`src/rtl/vga_text_pkg.sv`:
```
// Shared constants, control codes and FSM state type for the 80x34 VGA text console.
package vga_text_pkg;

    localparam int COLS  = 80;
    localparam int ROWS  = 34;
    localparam int CELLS = COLS * ROWS;

    localparam logic [7:0] BLANK = 8'h20;

    localparam logic [6:0] CR = 7'h0D;
    localparam logic [6:0] LF = 7'h0A;
    localparam logic [6:0] BS = 7'h08;
    localparam logic [6:0] FF = 7'h0C;

    typedef enum logic {
        IDLE,
        CLEAR
    } state_e;

    function automatic logic is_printable(input logic [6:0] code);
        return (code >= 7'h20) && (code <= 7'h7E);
    endfunction

endpackage

```
`src/rtl/vga_text_cursor.sv`:
```
// Cursor position keeper: row, column and linear cell address (row*80+col), all kept in step.
module vga_text_cursor
    import vga_text_pkg::*;
(
    input  logic        clk25mhz,
    input  logic        reset,
    input  logic        advance_i,
    input  logic        newline_i,
    input  logic        home_i,
    input  logic        back_i,
    input  logic        wrap_i,
    output logic [6:0]  col_o,
    output logic [11:0] addr_o
);

    logic [5:0]  row_q,  row_d;
    logic [6:0]  col_q,  col_d;
    logic [11:0] addr_q, addr_d;

    logic last_col, last_row;

    assign last_col = (col_q == 7'(COLS - 1));
    assign last_row = (row_q == 6'(ROWS - 1));

    // NOTE: every always_comb output gets a default first, so no path can infer a latch.
    always_comb begin
        row_d  = row_q;
        col_d  = col_q;
        addr_d = addr_q;
        if (wrap_i) begin
            row_d  = '0;
            col_d  = '0;
            addr_d = '0;
        end else if (advance_i) begin
            if (last_col) begin
                col_d = '0;
                if (last_row) begin
                    row_d  = '0;
                    addr_d = '0;
                end else begin
                    row_d  = row_q + 6'd1;
                    addr_d = addr_q + 12'd1;
                end
            end else begin
                col_d  = col_q + 7'd1;
                addr_d = addr_q + 12'd1;
            end
        end else if (newline_i) begin
            col_d = '0;
            if (last_row) begin
                row_d  = '0;
                addr_d = '0;
            end else begin
                row_d  = row_q + 6'd1;
                addr_d = addr_q - 12'(col_q) + 12'(COLS);
            end
        end else if (home_i) begin
            col_d  = '0;
            addr_d = addr_q - 12'(col_q);
        end else if (back_i && (col_q != 7'd0)) begin
            col_d  = col_q - 7'd1;
            addr_d = addr_q - 12'd1;
        end
    end

    // NOTE: sequential state uses non-blocking assignments so all registers update together.
    always_ff @(posedge clk25mhz) begin
        if (reset) begin
            row_q  <= '0;
            col_q  <= '0;
            addr_q <= '0;
        end else begin
            row_q  <= row_d;
            col_q  <= col_d;
            addr_q <= addr_d;
        end
    end

    assign col_o  = col_q;
    assign addr_o = addr_q;

endmodule

```
`src/rtl/vga_text_console.sv`:
```
// Host byte stream to character-RAM writer with cursor control and clear-screen sweep.
// Build option: VGA_TEXT_CONSOLE_CLEAR_ON_RESET_EN makes reset start a full clear sweep.
module vga_text_console
    import vga_text_pkg::*;
(
    input  logic        clk25mhz,
    input  logic        reset,
    input  logic        in_valid,
    input  logic [7:0]  in_data,
    output logic        in_ready,
    output logic        mem_we,
    output logic [11:0] mem_addr,
    output logic [7:0]  mem_wdata,
    output logic [11:0] cursor_addr,
    output logic        busy
);

    // The sweep counter holds the address currently on mem_addr; starting at all-ones
    // lets the first CLEAR cycle after reset wrap it to cell 0.
`ifdef VGA_TEXT_CONSOLE_CLEAR_ON_RESET_EN
    localparam state_e      RST_STATE = CLEAR;
    localparam logic [11:0] RST_CLR   = 12'hFFF;
`else
    localparam state_e      RST_STATE = IDLE;
    localparam logic [11:0] RST_CLR   = 12'd0;
`endif

    state_e      state_q, state_d;
    logic [11:0] clr_q, clr_d;
    logic        mem_we_q, mem_we_d;
    logic [11:0] mem_addr_q, mem_addr_d;
    logic [7:0]  mem_wdata_q, mem_wdata_d;

    logic        cur_advance, cur_newline, cur_home, cur_back, cur_wrap;
    logic [6:0]  cur_col;
    logic [11:0] cur_addr;
    logic [6:0]  code;
    logic        xfer;

    assign code     = in_data[6:0];
    assign in_ready = (state_q == IDLE);
    assign xfer     = in_valid && in_ready;

    always_comb begin
        state_d     = state_q;
        clr_d       = clr_q;
        mem_we_d    = 1'b0;
        mem_addr_d  = mem_addr_q;
        mem_wdata_d = mem_wdata_q;
        cur_advance = 1'b0;
        cur_newline = 1'b0;
        cur_home    = 1'b0;
        cur_back    = 1'b0;
        cur_wrap    = 1'b0;
        unique case (state_q)
            IDLE: begin
                if (xfer) begin
                    if (is_printable(code)) begin
                        mem_we_d    = 1'b1;
                        mem_addr_d  = cur_addr;
                        mem_wdata_d = in_data;
                        cur_advance = 1'b1;
                    end else if (code == CR) begin
                        cur_home = 1'b1;
                    end else if (code == LF) begin
                        cur_newline = 1'b1;
                    end else if (code == BS) begin
                        if (cur_col != 7'd0) begin
                            mem_we_d    = 1'b1;
                            mem_addr_d  = cur_addr - 12'd1;
                            mem_wdata_d = BLANK;
                            cur_back    = 1'b1;
                        end
                    end else if (code == FF) begin
                        // First blank goes out with the same latency as a character write.
                        state_d     = CLEAR;
                        clr_d       = 12'd0;
                        mem_we_d    = 1'b1;
                        mem_addr_d  = 12'd0;
                        mem_wdata_d = BLANK;
                    end
                end
            end
            CLEAR: begin
                if (clr_q == 12'(CELLS - 1)) begin
                    state_d  = IDLE;
                    cur_wrap = 1'b1;
                end else begin
                    clr_d       = clr_q + 12'd1;
                    mem_we_d    = 1'b1;
                    mem_addr_d  = clr_q + 12'd1;
                    mem_wdata_d = BLANK;
                end
            end
            default: state_d = IDLE;
        endcase
    end

    always_ff @(posedge clk25mhz) begin
        if (reset) begin
            state_q     <= RST_STATE;
            clr_q       <= RST_CLR;
            mem_we_q    <= 1'b0;
            mem_addr_q  <= '0;
            mem_wdata_q <= '0;
        end else begin
            state_q     <= state_d;
            clr_q       <= clr_d;
            mem_we_q    <= mem_we_d;
            mem_addr_q  <= mem_addr_d;
            mem_wdata_q <= mem_wdata_d;
        end
    end

    vga_text_cursor u_cursor (
        .clk25mhz  (clk25mhz),
        .reset     (reset),
        .advance_i (cur_advance),
        .newline_i (cur_newline),
        .home_i    (cur_home),
        .back_i    (cur_back),
        .wrap_i    (cur_wrap),
        .col_o     (cur_col),
        .addr_o    (cur_addr)
    );

    assign mem_we      = mem_we_q;
    assign mem_addr    = mem_addr_q;
    assign mem_wdata   = mem_wdata_q;
    assign cursor_addr = cur_addr;
    assign busy        = (state_q == CLEAR);

endmodule
```
`config.mk`:
```
export PLATFORM = asap7
export DESIGN_NAME = vga_text_console
export DESIGN_NICKNAME = d
export VERILOG_FILES = /design/src/rtl/vga_text_pkg.sv /design/src/rtl/vga_text_cursor.sv /design/src/rtl/vga_text_console.sv
export SDC_FILE = /design/constraint.sdc
export NUM_CORES = 1
export LEC_CHECK = 0
export BUFFER_PORTS_ARGS = -buffer_cell BUFx2_ASAP7_75t_R
export CAP_MARGIN = 10
export CELL_PAD_IN_SITES_DETAIL_PLACEMENT = 1
export CELL_PAD_IN_SITES_GLOBAL_PLACEMENT = 2
export CORE_MARGIN = 2
export CORE_UTILIZATION = 42
export CORNER = BC
export DETAILED_ROUTE_END_ITERATION = 6
export PLACE_DENSITY_LB_ADDON = 0.1
export SLEW_MARGIN = 5
export SYNTH_ARGS = -nofsm -noshare
export SYNTH_HDL_FRONTEND = slang
export SYNTH_SLANG_ARGS = --single-unit
```
`constraint.sdc`:
```
# times in ps, capacitances in fF
create_clock -name clk25mhz -period 740 [get_ports clk25mhz]
set_input_delay 74 -clock clk25mhz [delete_from_list [all_inputs] [get_ports clk25mhz]]
set_output_delay 74 -clock clk25mhz [all_outputs]
set_load 3 [all_outputs]
```
==> results summary, run 1 <==
For this design the ratio of total power to cell area is 5345 nW/µm². The clock network latency to the later pin of the worst-skew pair came out at ~47 ps. Global routing consumed, over all layers together, roughly 7.4% of the routing resources.

From synthesis to final layout, the design area changed by 6.790%. Summed over all nets, the half-perimeter wirelength after detailed placement is 1.343 mm. At the end of routability-driven placement, the weighted congestion stood at 0.5728. The number of top-level pins is between 40 and 50.

The number of slew-limit violations in the final report was 0. A synthesized cell averages 0.1173 µm². The startpoint identified for the worst register-to-register timing path is busy.

The total length of routed wires came out at 1.771 mm. The number of max-capacitance violations reported came out at 0. The worst reg2reg path endpoint is mem_wdata[4]. For hold timing, the worst endpoint is mem_addr[11]. The flip-flop cell with the highest count after synthesis is DFFHQNx1. When the netlist entered floorplanning its net count stood at 609. The detailed-route wire length per cell came out at 2.491 µm. The clock period minus worst slack is approximately 360 ps. The pin count of the biggest net entering global routing is 28.

The M3 routing resource usage after global routing came out at 14.81%. The net count of the finished layout is 624. The horizontal die dimension came out at 16.91 µm. The number of setup buffers added after CTS came out at 0. The most numerous cell type found on the critical path is NOR2x1.

The count of input and output buffers came out at 45. The longest individual stage delay on the worst path is 87 ps. The final count of negative-setup-slack endpoints came out at 0. The total number of yosys warnings is 1. The global routing M4 resource utilization came out at under 10%. The first global-routing pass estimated 2.716 mm of wire.

The required time of the critical path is just under 800 ps. The die area came out at 285.9 µm². The total negative slack for setup checks is 0 ps.

The critical path startpoint category is a flop. In this run the most used layer during global routing was M2. The peak ir drop on the vdd network is 0.001262 V. The number of cells traversed by the worst register-to-register path is 7.

Counting every instance in the synthesized netlist gives 597. The sequential element share of the synthesized area is 24.58%. The end-of-flow core utilization is a little under half. The number of antenna diodes in the final layout is 0. The cell at the root of the clock tree is BUFx4.

The number of antenna-violating nets in the routed design is 0. The CTS buffer count is 9. Dividing the detail-routed via count by the number of cells gives 7.799. In this run the most critical hold path is launched from mem_addr[11].

The number of hold-repair buffers added at the cts stage came out at 0. The count of different cell masters after synthesis is between 40 and 50. The fraction of the cycle the final worst path needs came out at between 40% and 50%. The die height came out at 16.91 µm. The register bit total from synthesis came out at 59.

The fraction of final layout cells sized beyond drive strength 1 is 35.49%. The worst setup path is captured at a flop. No sink is reached through more buffers than the 2 on the longest clock path.

For this run the aggregate overflow at the end of global routing stands at 0. The total number of vias is 5545. Along the worst hold path, the cell count comes to 1.

The reported leakage power is 46.27 nW. Setup repair after global routing left no endpoint under its margin. The achievable clock frequency is ~2800 MHz. After clock tree synthesis, the clock-pin slew on the worst setup and hold paths is 16 ps. The worst setup path is of the flop to flop kind. The detailed router finished its first iteration with 156 violations. The area of the core came out at between 150 and 200 µm². At the pin with the least slew margin, the transition time is approximately 130 ps.

The slowest stage of the critical path is the DFFHQNx1 cell. The setup check on the worst reg-to-reg path leaves a slack of ~380 ps. The flow ran to the end, and the final reports show no timing, DRC or antenna violations. The clock sink total is 59. The count of TritonRoute iterations in the first routing pass came out at 4. Once the clock tree was built, the resizer swapped 0 gates to a different size. In the routed design, unresolved DRC markers number 0. The number of global-route vias before repair is roughly 5200.

The initial utilization of the core area, before any placement, comes to between 40% and 50%. The tightest min-delay check is of the flop to flop type. Measured against its own limit, the worst slew margin works out to 60.24%. TritonCTS built the clock tree. The post-synth design cell area came out at 70.00 µm².

The final-report hold violation count came out at 0. The signal arrival time at the worst endpoint came out at 396 ps. The routing usage on M2 came out at roughly 16%. Traced cell by cell, the critical path runs through INVx1 -> OR5x1 -> NAND2x1 -> NOR2x1 -> OR3x1 -> OA21x2 -> NOR2x1.

Of all nets on the critical path, the largest fanout is 22. The fraction of synthesis flops using an asynchronous set or reset pin is 0%. The H-tree depth is 3. The worst setup skew after layout came out at ~3 ps. The total number of placement rows came out at 47.
==> synth_stat cells (2+ instances only) <==
master | number | share of area [%]
AND2x2 | 25 | 3.1
AND3x1 | 25 | 3.1
AND4x1 | 12 | 1.7
AND5x1 | 2 | 0.33
AO211x2 | 2 | 0.67
AO21x1 | 31 | 3.9
AO221x1 | 20 | 4.2
AO22x1 | 7 | 1.3
AO32x1 | 11 | 1.8
AOI211x1 | 4 | 1.0
AOI21x1 | 6 | 1.0
AOI221x1 | 2 | 0.58
AOI22x1 | 3 | 0.62
BUFx2 | 32 | 3.3
BUFx3 | 7 | 0.87
DFFHQNx1 | 59 | 25
INVx1 | 74 | 4.6
NAND2x1 | 46 | 5.7
NOR2x1 | 30 | 3.7
NOR3x1 | 5 | 1.1
OA211x2 | 27 | 4.5
OA21x2 | 52 | 7.6
OA222x2 | 2 | 0.50
OA22x2 | 2 | 0.42
OA31x2 | 5 | 1.6
OAI21x1 | 11 | 1.8
OAI22x1 | 3 | 0.62
OR2x2 | 12 | 1.5
OR3x1 | 31 | 3.9
OR4x1 | 9 | 1.3
OR5x1 | 4 | 0.67
XNOR2x2 | 23 | 5.3
XOR2x2 | 5 | 1.1
==> power breakdown <==
group	leakage, nW	total, mW	internal, mW	switching [mW]
sequential	9.62	0.143	0.129	0.0141
combinational	35.1	0.146	0.0695	0.0766
clock	1.59	0.110	0.0612	0.0489
total	46.3	0.400	0.260	0.140
==> worst max-delay path by stage <==
stage | startpoint | end | slack (ps) | cells after the start
after detailed placement | busy | mem_addr[9] | 383 | 6
after CTS | busy | mem_wdata[4] | 384 | 7
after global routing | busy | mem_wdata[2] | 364 | 7
after floorplan | in_data[6] | mem_addr[3] | 448 | 9
final | busy | mem_wdata[4] | 379 | 7
after global placement | busy | mem_addr[9] | 388 | 6
==> critical path, delay by kind of cell, from the launching register on <==
| family | cells | cell delay, ps |
|---|---|---|
| buffers and inverters | 1 | 55 |
| AO/OA/AOI/OAI | 1 | 14 |
| flip-flops | 1 | 87 |
| AND/OR/NAND/NOR | 5 | 184 |
==> routing by layer <==
layer	routed length, µm	vias to the layer above
M1	-	2145
M2	722	3072
M3	849	273
M4	138	55
M5	61	0
M6	0	0
M7	0	-
==> metrics by stage <==
stage | setup WS, ps | std cells | total power [mW] | area, µm² | hold slack [ps]
3_5_place_dp | 383.3 | 695 | 0.2932 | 72.81 | 40.17
3_3_place_gp | 388.2 | 695 | 0.2927 | 72.81 | 40.22
4_1_cts | 383.7 | 711 | 0.4007 | 74.75 | 40.96
5_1_grt | 364.2 | 711 | 0.4120 | 74.75 | 42.29
2_1_floorplan | 448.0 | 597 | 0.2759 | 70.00 | 39.04
6_report | 379.2 | 711 | 0.3996 | 74.75 | 40.52
==> placed cells by master (no fill, tap or decap), types with 12 or more instances in the layout <==
cell type,instances
DFFHQNx1,59
AND3x1,25
NAND2x1,46
OR3x1,31
OR2x2,12
AND4x1,12
OA21x2,52
NOR2x1,30
AND2x2,25
INVx1,74
AO221x1,20
BUFx2,47
XNOR2x2,23
AO21x1,31
OA211x2,27
==> area by class of cell <==
type / count / area (µm²)
multi-input cells: 422 / 46.29
fillers: 1092 / 88.34
clock inverters: 2 / 0.1750
inverters: 75 / 3.295
flip-flops and latches: 59 / 17.20
well taps: 94 / 2.741
clock buffers: 14 / 1.764
repair buffers: 45 / 3.281
==> cell families (layout without fill, tap and decap cells) <==
group,count (synthesis),after routing,share of synthesized area [%]
flops,59,59,24.58
fa+ha+maj,1,1,0.2916
xor+xnor,29,29,6.665
compound gates,190,190,32.62
buf+inv,116,136,9.290
simple gates,202,202,26.56
==> registers in the layout, indices dropped and copies added (netlist names) <==
| register | flops |
|---|---|
| clr_q | 12 |
| mem_addr | 12 |
| u_cursor.addr_o | 12 |
| mem_wdata | 8 |
| u_cursor.col_o | 7 |
| u_cursor.row_q | 6 |
| busy | 1 |
| mem_we | 1 |
Power figures use the tool's default switching activity.
==> run 2: changes to the inputs <==
- CORE_UTILIZATION: 42 -> 35
- clock period: 740 -> 330 ps (I/O delays scaled with it)
==> run 2 against run 1 <==
Register-to-register slack worse by 340 ps. Sequential share of layout area down 0.71 points. Global-route usage down 0.63 points. Die area up 15%. Clock skew up 0.70 ps. Critical path type unchanged. Critical endpoint is now u_cursor.addr_o[11]. Largest cell class unchanged. Highest routed layer unchanged.
==> results summary, run 2 (synthesized netlist as in run 1, its figures left out) <==
Run status: complete, no violations (unchanged). The number of vias per cell is 7.583 (was 7.799). The kind of path behind the tightest hold check is input pin to flop (was flop to flop). The post-placement cell count came out at 723 (was 695).

The worst setup skew after layout is 3.687 ps (was 2.988 ps). The count of input and output buffers is 45 (unchanged). The most heavily used metal layer in global routing is M3 (was M2).

The signal arrival time at the worst endpoint is 330 ps (was 396 ps). The relative slew slack is 68.97% (was 60.24%). The total of cells resized after clock tree synthesis came out at 0 (unchanged). The critical path startpoint category is a flop (unchanged). The pin count of the biggest net entering global routing came out at 21 (was 28). The first-pass GRT wire length is 2.846 mm (was 2.716 mm).

The number of setup buffers added after CTS came to 0 (unchanged). The total number of placement rows is 51 (was 47). Most frequent cells in the layout: INVx1, DFFHQNx1, OA21x2 (unchanged). The clock period minus worst slack is 291.3 ps (was 360.8 ps). The global placement routability congestion is 0.5487 (was 0.5728).

The growth of design area from synthesis to finish came out at 10.18% (was 6.790%). The achievable clock frequency was 3433 MHz (was 2771 MHz). The fraction of the cycle the final worst path needs came to 88.26% (was 48.76%).

The clock tree from TritonCTS was done (unchanged). The power density over the cells came out at 12260 nW/µm² (was 5345 nW/µm²). The global routing M4 resource utilization came out at 1.964% (was 2.341%). The clock sink total came out at 59 (unchanged). The reported leakage power came out at 48.74 nW (was 46.27 nW). The clock network latency to the later pin of the worst-skew pair is 48 ps (was 47 ps).

The commonest non-fill, non-tap cell in the layout is INVx1 (unchanged). The horizontal die dimension came out at 18.14 µm (was 16.91 µm). The HPWL after detailed placement was 1.407 mm (was 1.343 mm). The largest driver fanout on the critical path is 11 (was 22). The number of top-level pins is 46 (unchanged). The die area came out at 329.1 µm² (was 285.9 µm²). The antenna diode count is 0 (unchanged). The number of design rule violations left after detail routing came out at 0 (unchanged). The initial standard-cell utilization of the core came out at 36.21% (was 42.92%).

The final count of negative-setup-slack endpoints is 0 (unchanged). The fill cell instance count of the final layout is 1217 (was 1092). The fraction of final layout cells sized beyond drive strength 1 came out at 37.42% (was 35.49%). The final net count is 644 (was 624). The M3 routing resource usage after global routing came out at 14.69% (was 14.81%). The remaining global-route overflow is 0 (unchanged). The total number of vias is 5596 (was 5545). The number of global-route vias before repair is 5346 (was 5193). The kind of critical path is flop to flop (unchanged). Setup repair after global routing missed its margin: false (unchanged). The starting DRC count in detailed routing came out at 134 (was 156).

The number of slew-limit violations in the final report came to 0 (unchanged). The final cell count without fillers is 738 (was 711). The total length of routed wires is 1.847 mm (was 1.771 mm). The total global routing track utilization is 6.786% (was 7.420%).

The number of hold-repair buffers added at the cts stage is 0 (unchanged). The required time of the critical path came to 369 ps (was 775 ps). The endpoint type of the worst setup path was a flop (unchanged). The peak ir drop on the vdd network is 0.003882 V (was 0.001262 V). The routing usage on M2 came to 14.68% (was 16.41%). The H-tree depth is 3 (unchanged). The cell at the root of the clock tree is BUFx4 (unchanged). The deepest clock path buffer count is 2 (unchanged).

The detailed-route wire length per cell came out at 2.503 µm (was 2.491 µm). The count of TritonRoute iterations in the first routing pass was 4 (unchanged). The final-report hold violation count was 0 (unchanged). The total negative slack for setup checks is 0 ps (unchanged). The die height came out at 18.14 µm (was 16.91 µm). The clock transition at the registers of the reported paths came out at 17 ps (was 16 ps). The transition time at the pin with the least slew margin is 99.30 ps (was 127.2 ps). The area of the core was 193.3 µm² (was 163.1 µm²). The number of antenna-violating nets in the routed design came out at 0 (unchanged).

The number of max-capacitance violations reported is 0 (unchanged). The CTS buffer count is 9 (unchanged).
run 2: cell count changes in the layout (fill, tap and decap cells not counted):
cell	before	now
BUFx3	0	19
BUFx12	3	1
BUFx24	0	2
BUFx6f	0	1
INVx3	1	0
run 2: cell type report:
| type | count | area [µm²] | area share (%) |
|---|---|---|---|
| flip-flops and latches | 59 | 17.20 | 22.31 |
| repair buffers | 65 | 5.088 | 6.597 |
| well taps | 102 | 2.974 | 3.856 |
| clock buffers | 14 | 2.172 | 2.817 |
| inverters | 75 | 3.295 | 4.272 |
| clock inverters | 1 | 0.1021 | 0.1323 |
| multi-input cells | 422 | 46.29 | 60.02 |
run 2: routing by layer:
| metal | share of wire (%) | wire length (µm) |
|---|---|---|
| M7 | 0 | 0 |
| M6 | 0 | 0 |
| M5 | 1.7 | 31 |
| M3 | 51 | 951 |
| M2 | 40 | 747 |
| M4 | 6.3 | 116 |
run 2: worst max-delay path, cell delays in order, from the launching register on:
cell,delay [ps]
DFFHQNx1,68
INVx1,33
AOI22x1,18
AOI221x1,20
OA21x2,35
XNOR2x2,32
OA211x2,28
AND4x1,25
OA31x2,22
run 2: path summary, 6_finish.rpt:
path	slack (ps)	cells past startpoint	to	start
worst max-delay path	39	8	u_cursor.addr_o[11]	u_cursor.addr_o[1]
worst min-delay path	8	2	mem_addr[7]	reset
worst max register to register	39	8	u_cursor.addr_o[11]	u_cursor.addr_o[1]
worst min register to register	41	1	mem_addr[7]	mem_addr[7]
run 2: power by group:
group | switching [mW] | leakage [nW] | internal [mW] | total, mW
combinational | 0.185 | 37.1 | 0.162 | 0.348
sequential | 0.0199 | 9.62 | 0.289 | 0.309
clock | 0.113 | 2.00 | 0.176 | 0.288
total | 0.318 | 48.7 | 0.627 | 0.945
run 2: through the flow:
stage | utilization, % | hold WS [ps] | power, mW | cell area (µm²) | setup slack [ps]
after floorplan | - | 39.04 | 0.6186 | 70.00 | 43.82
after CTS | 39.89 | 5.683 | 0.9519 | 77.13 | 40.76
after global placement | 38.64 | 40.35 | 0.6652 | 74.71 | 35.81
final | 39.89 | 7.953 | 0.9453 | 77.13 | 38.74
after global routing | 39.89 | 6.883 | 0.9736 | 77.13 | 28.35
after detailed placement | 38.72 | 40.32 | 0.6671 | 74.85 | 36.95
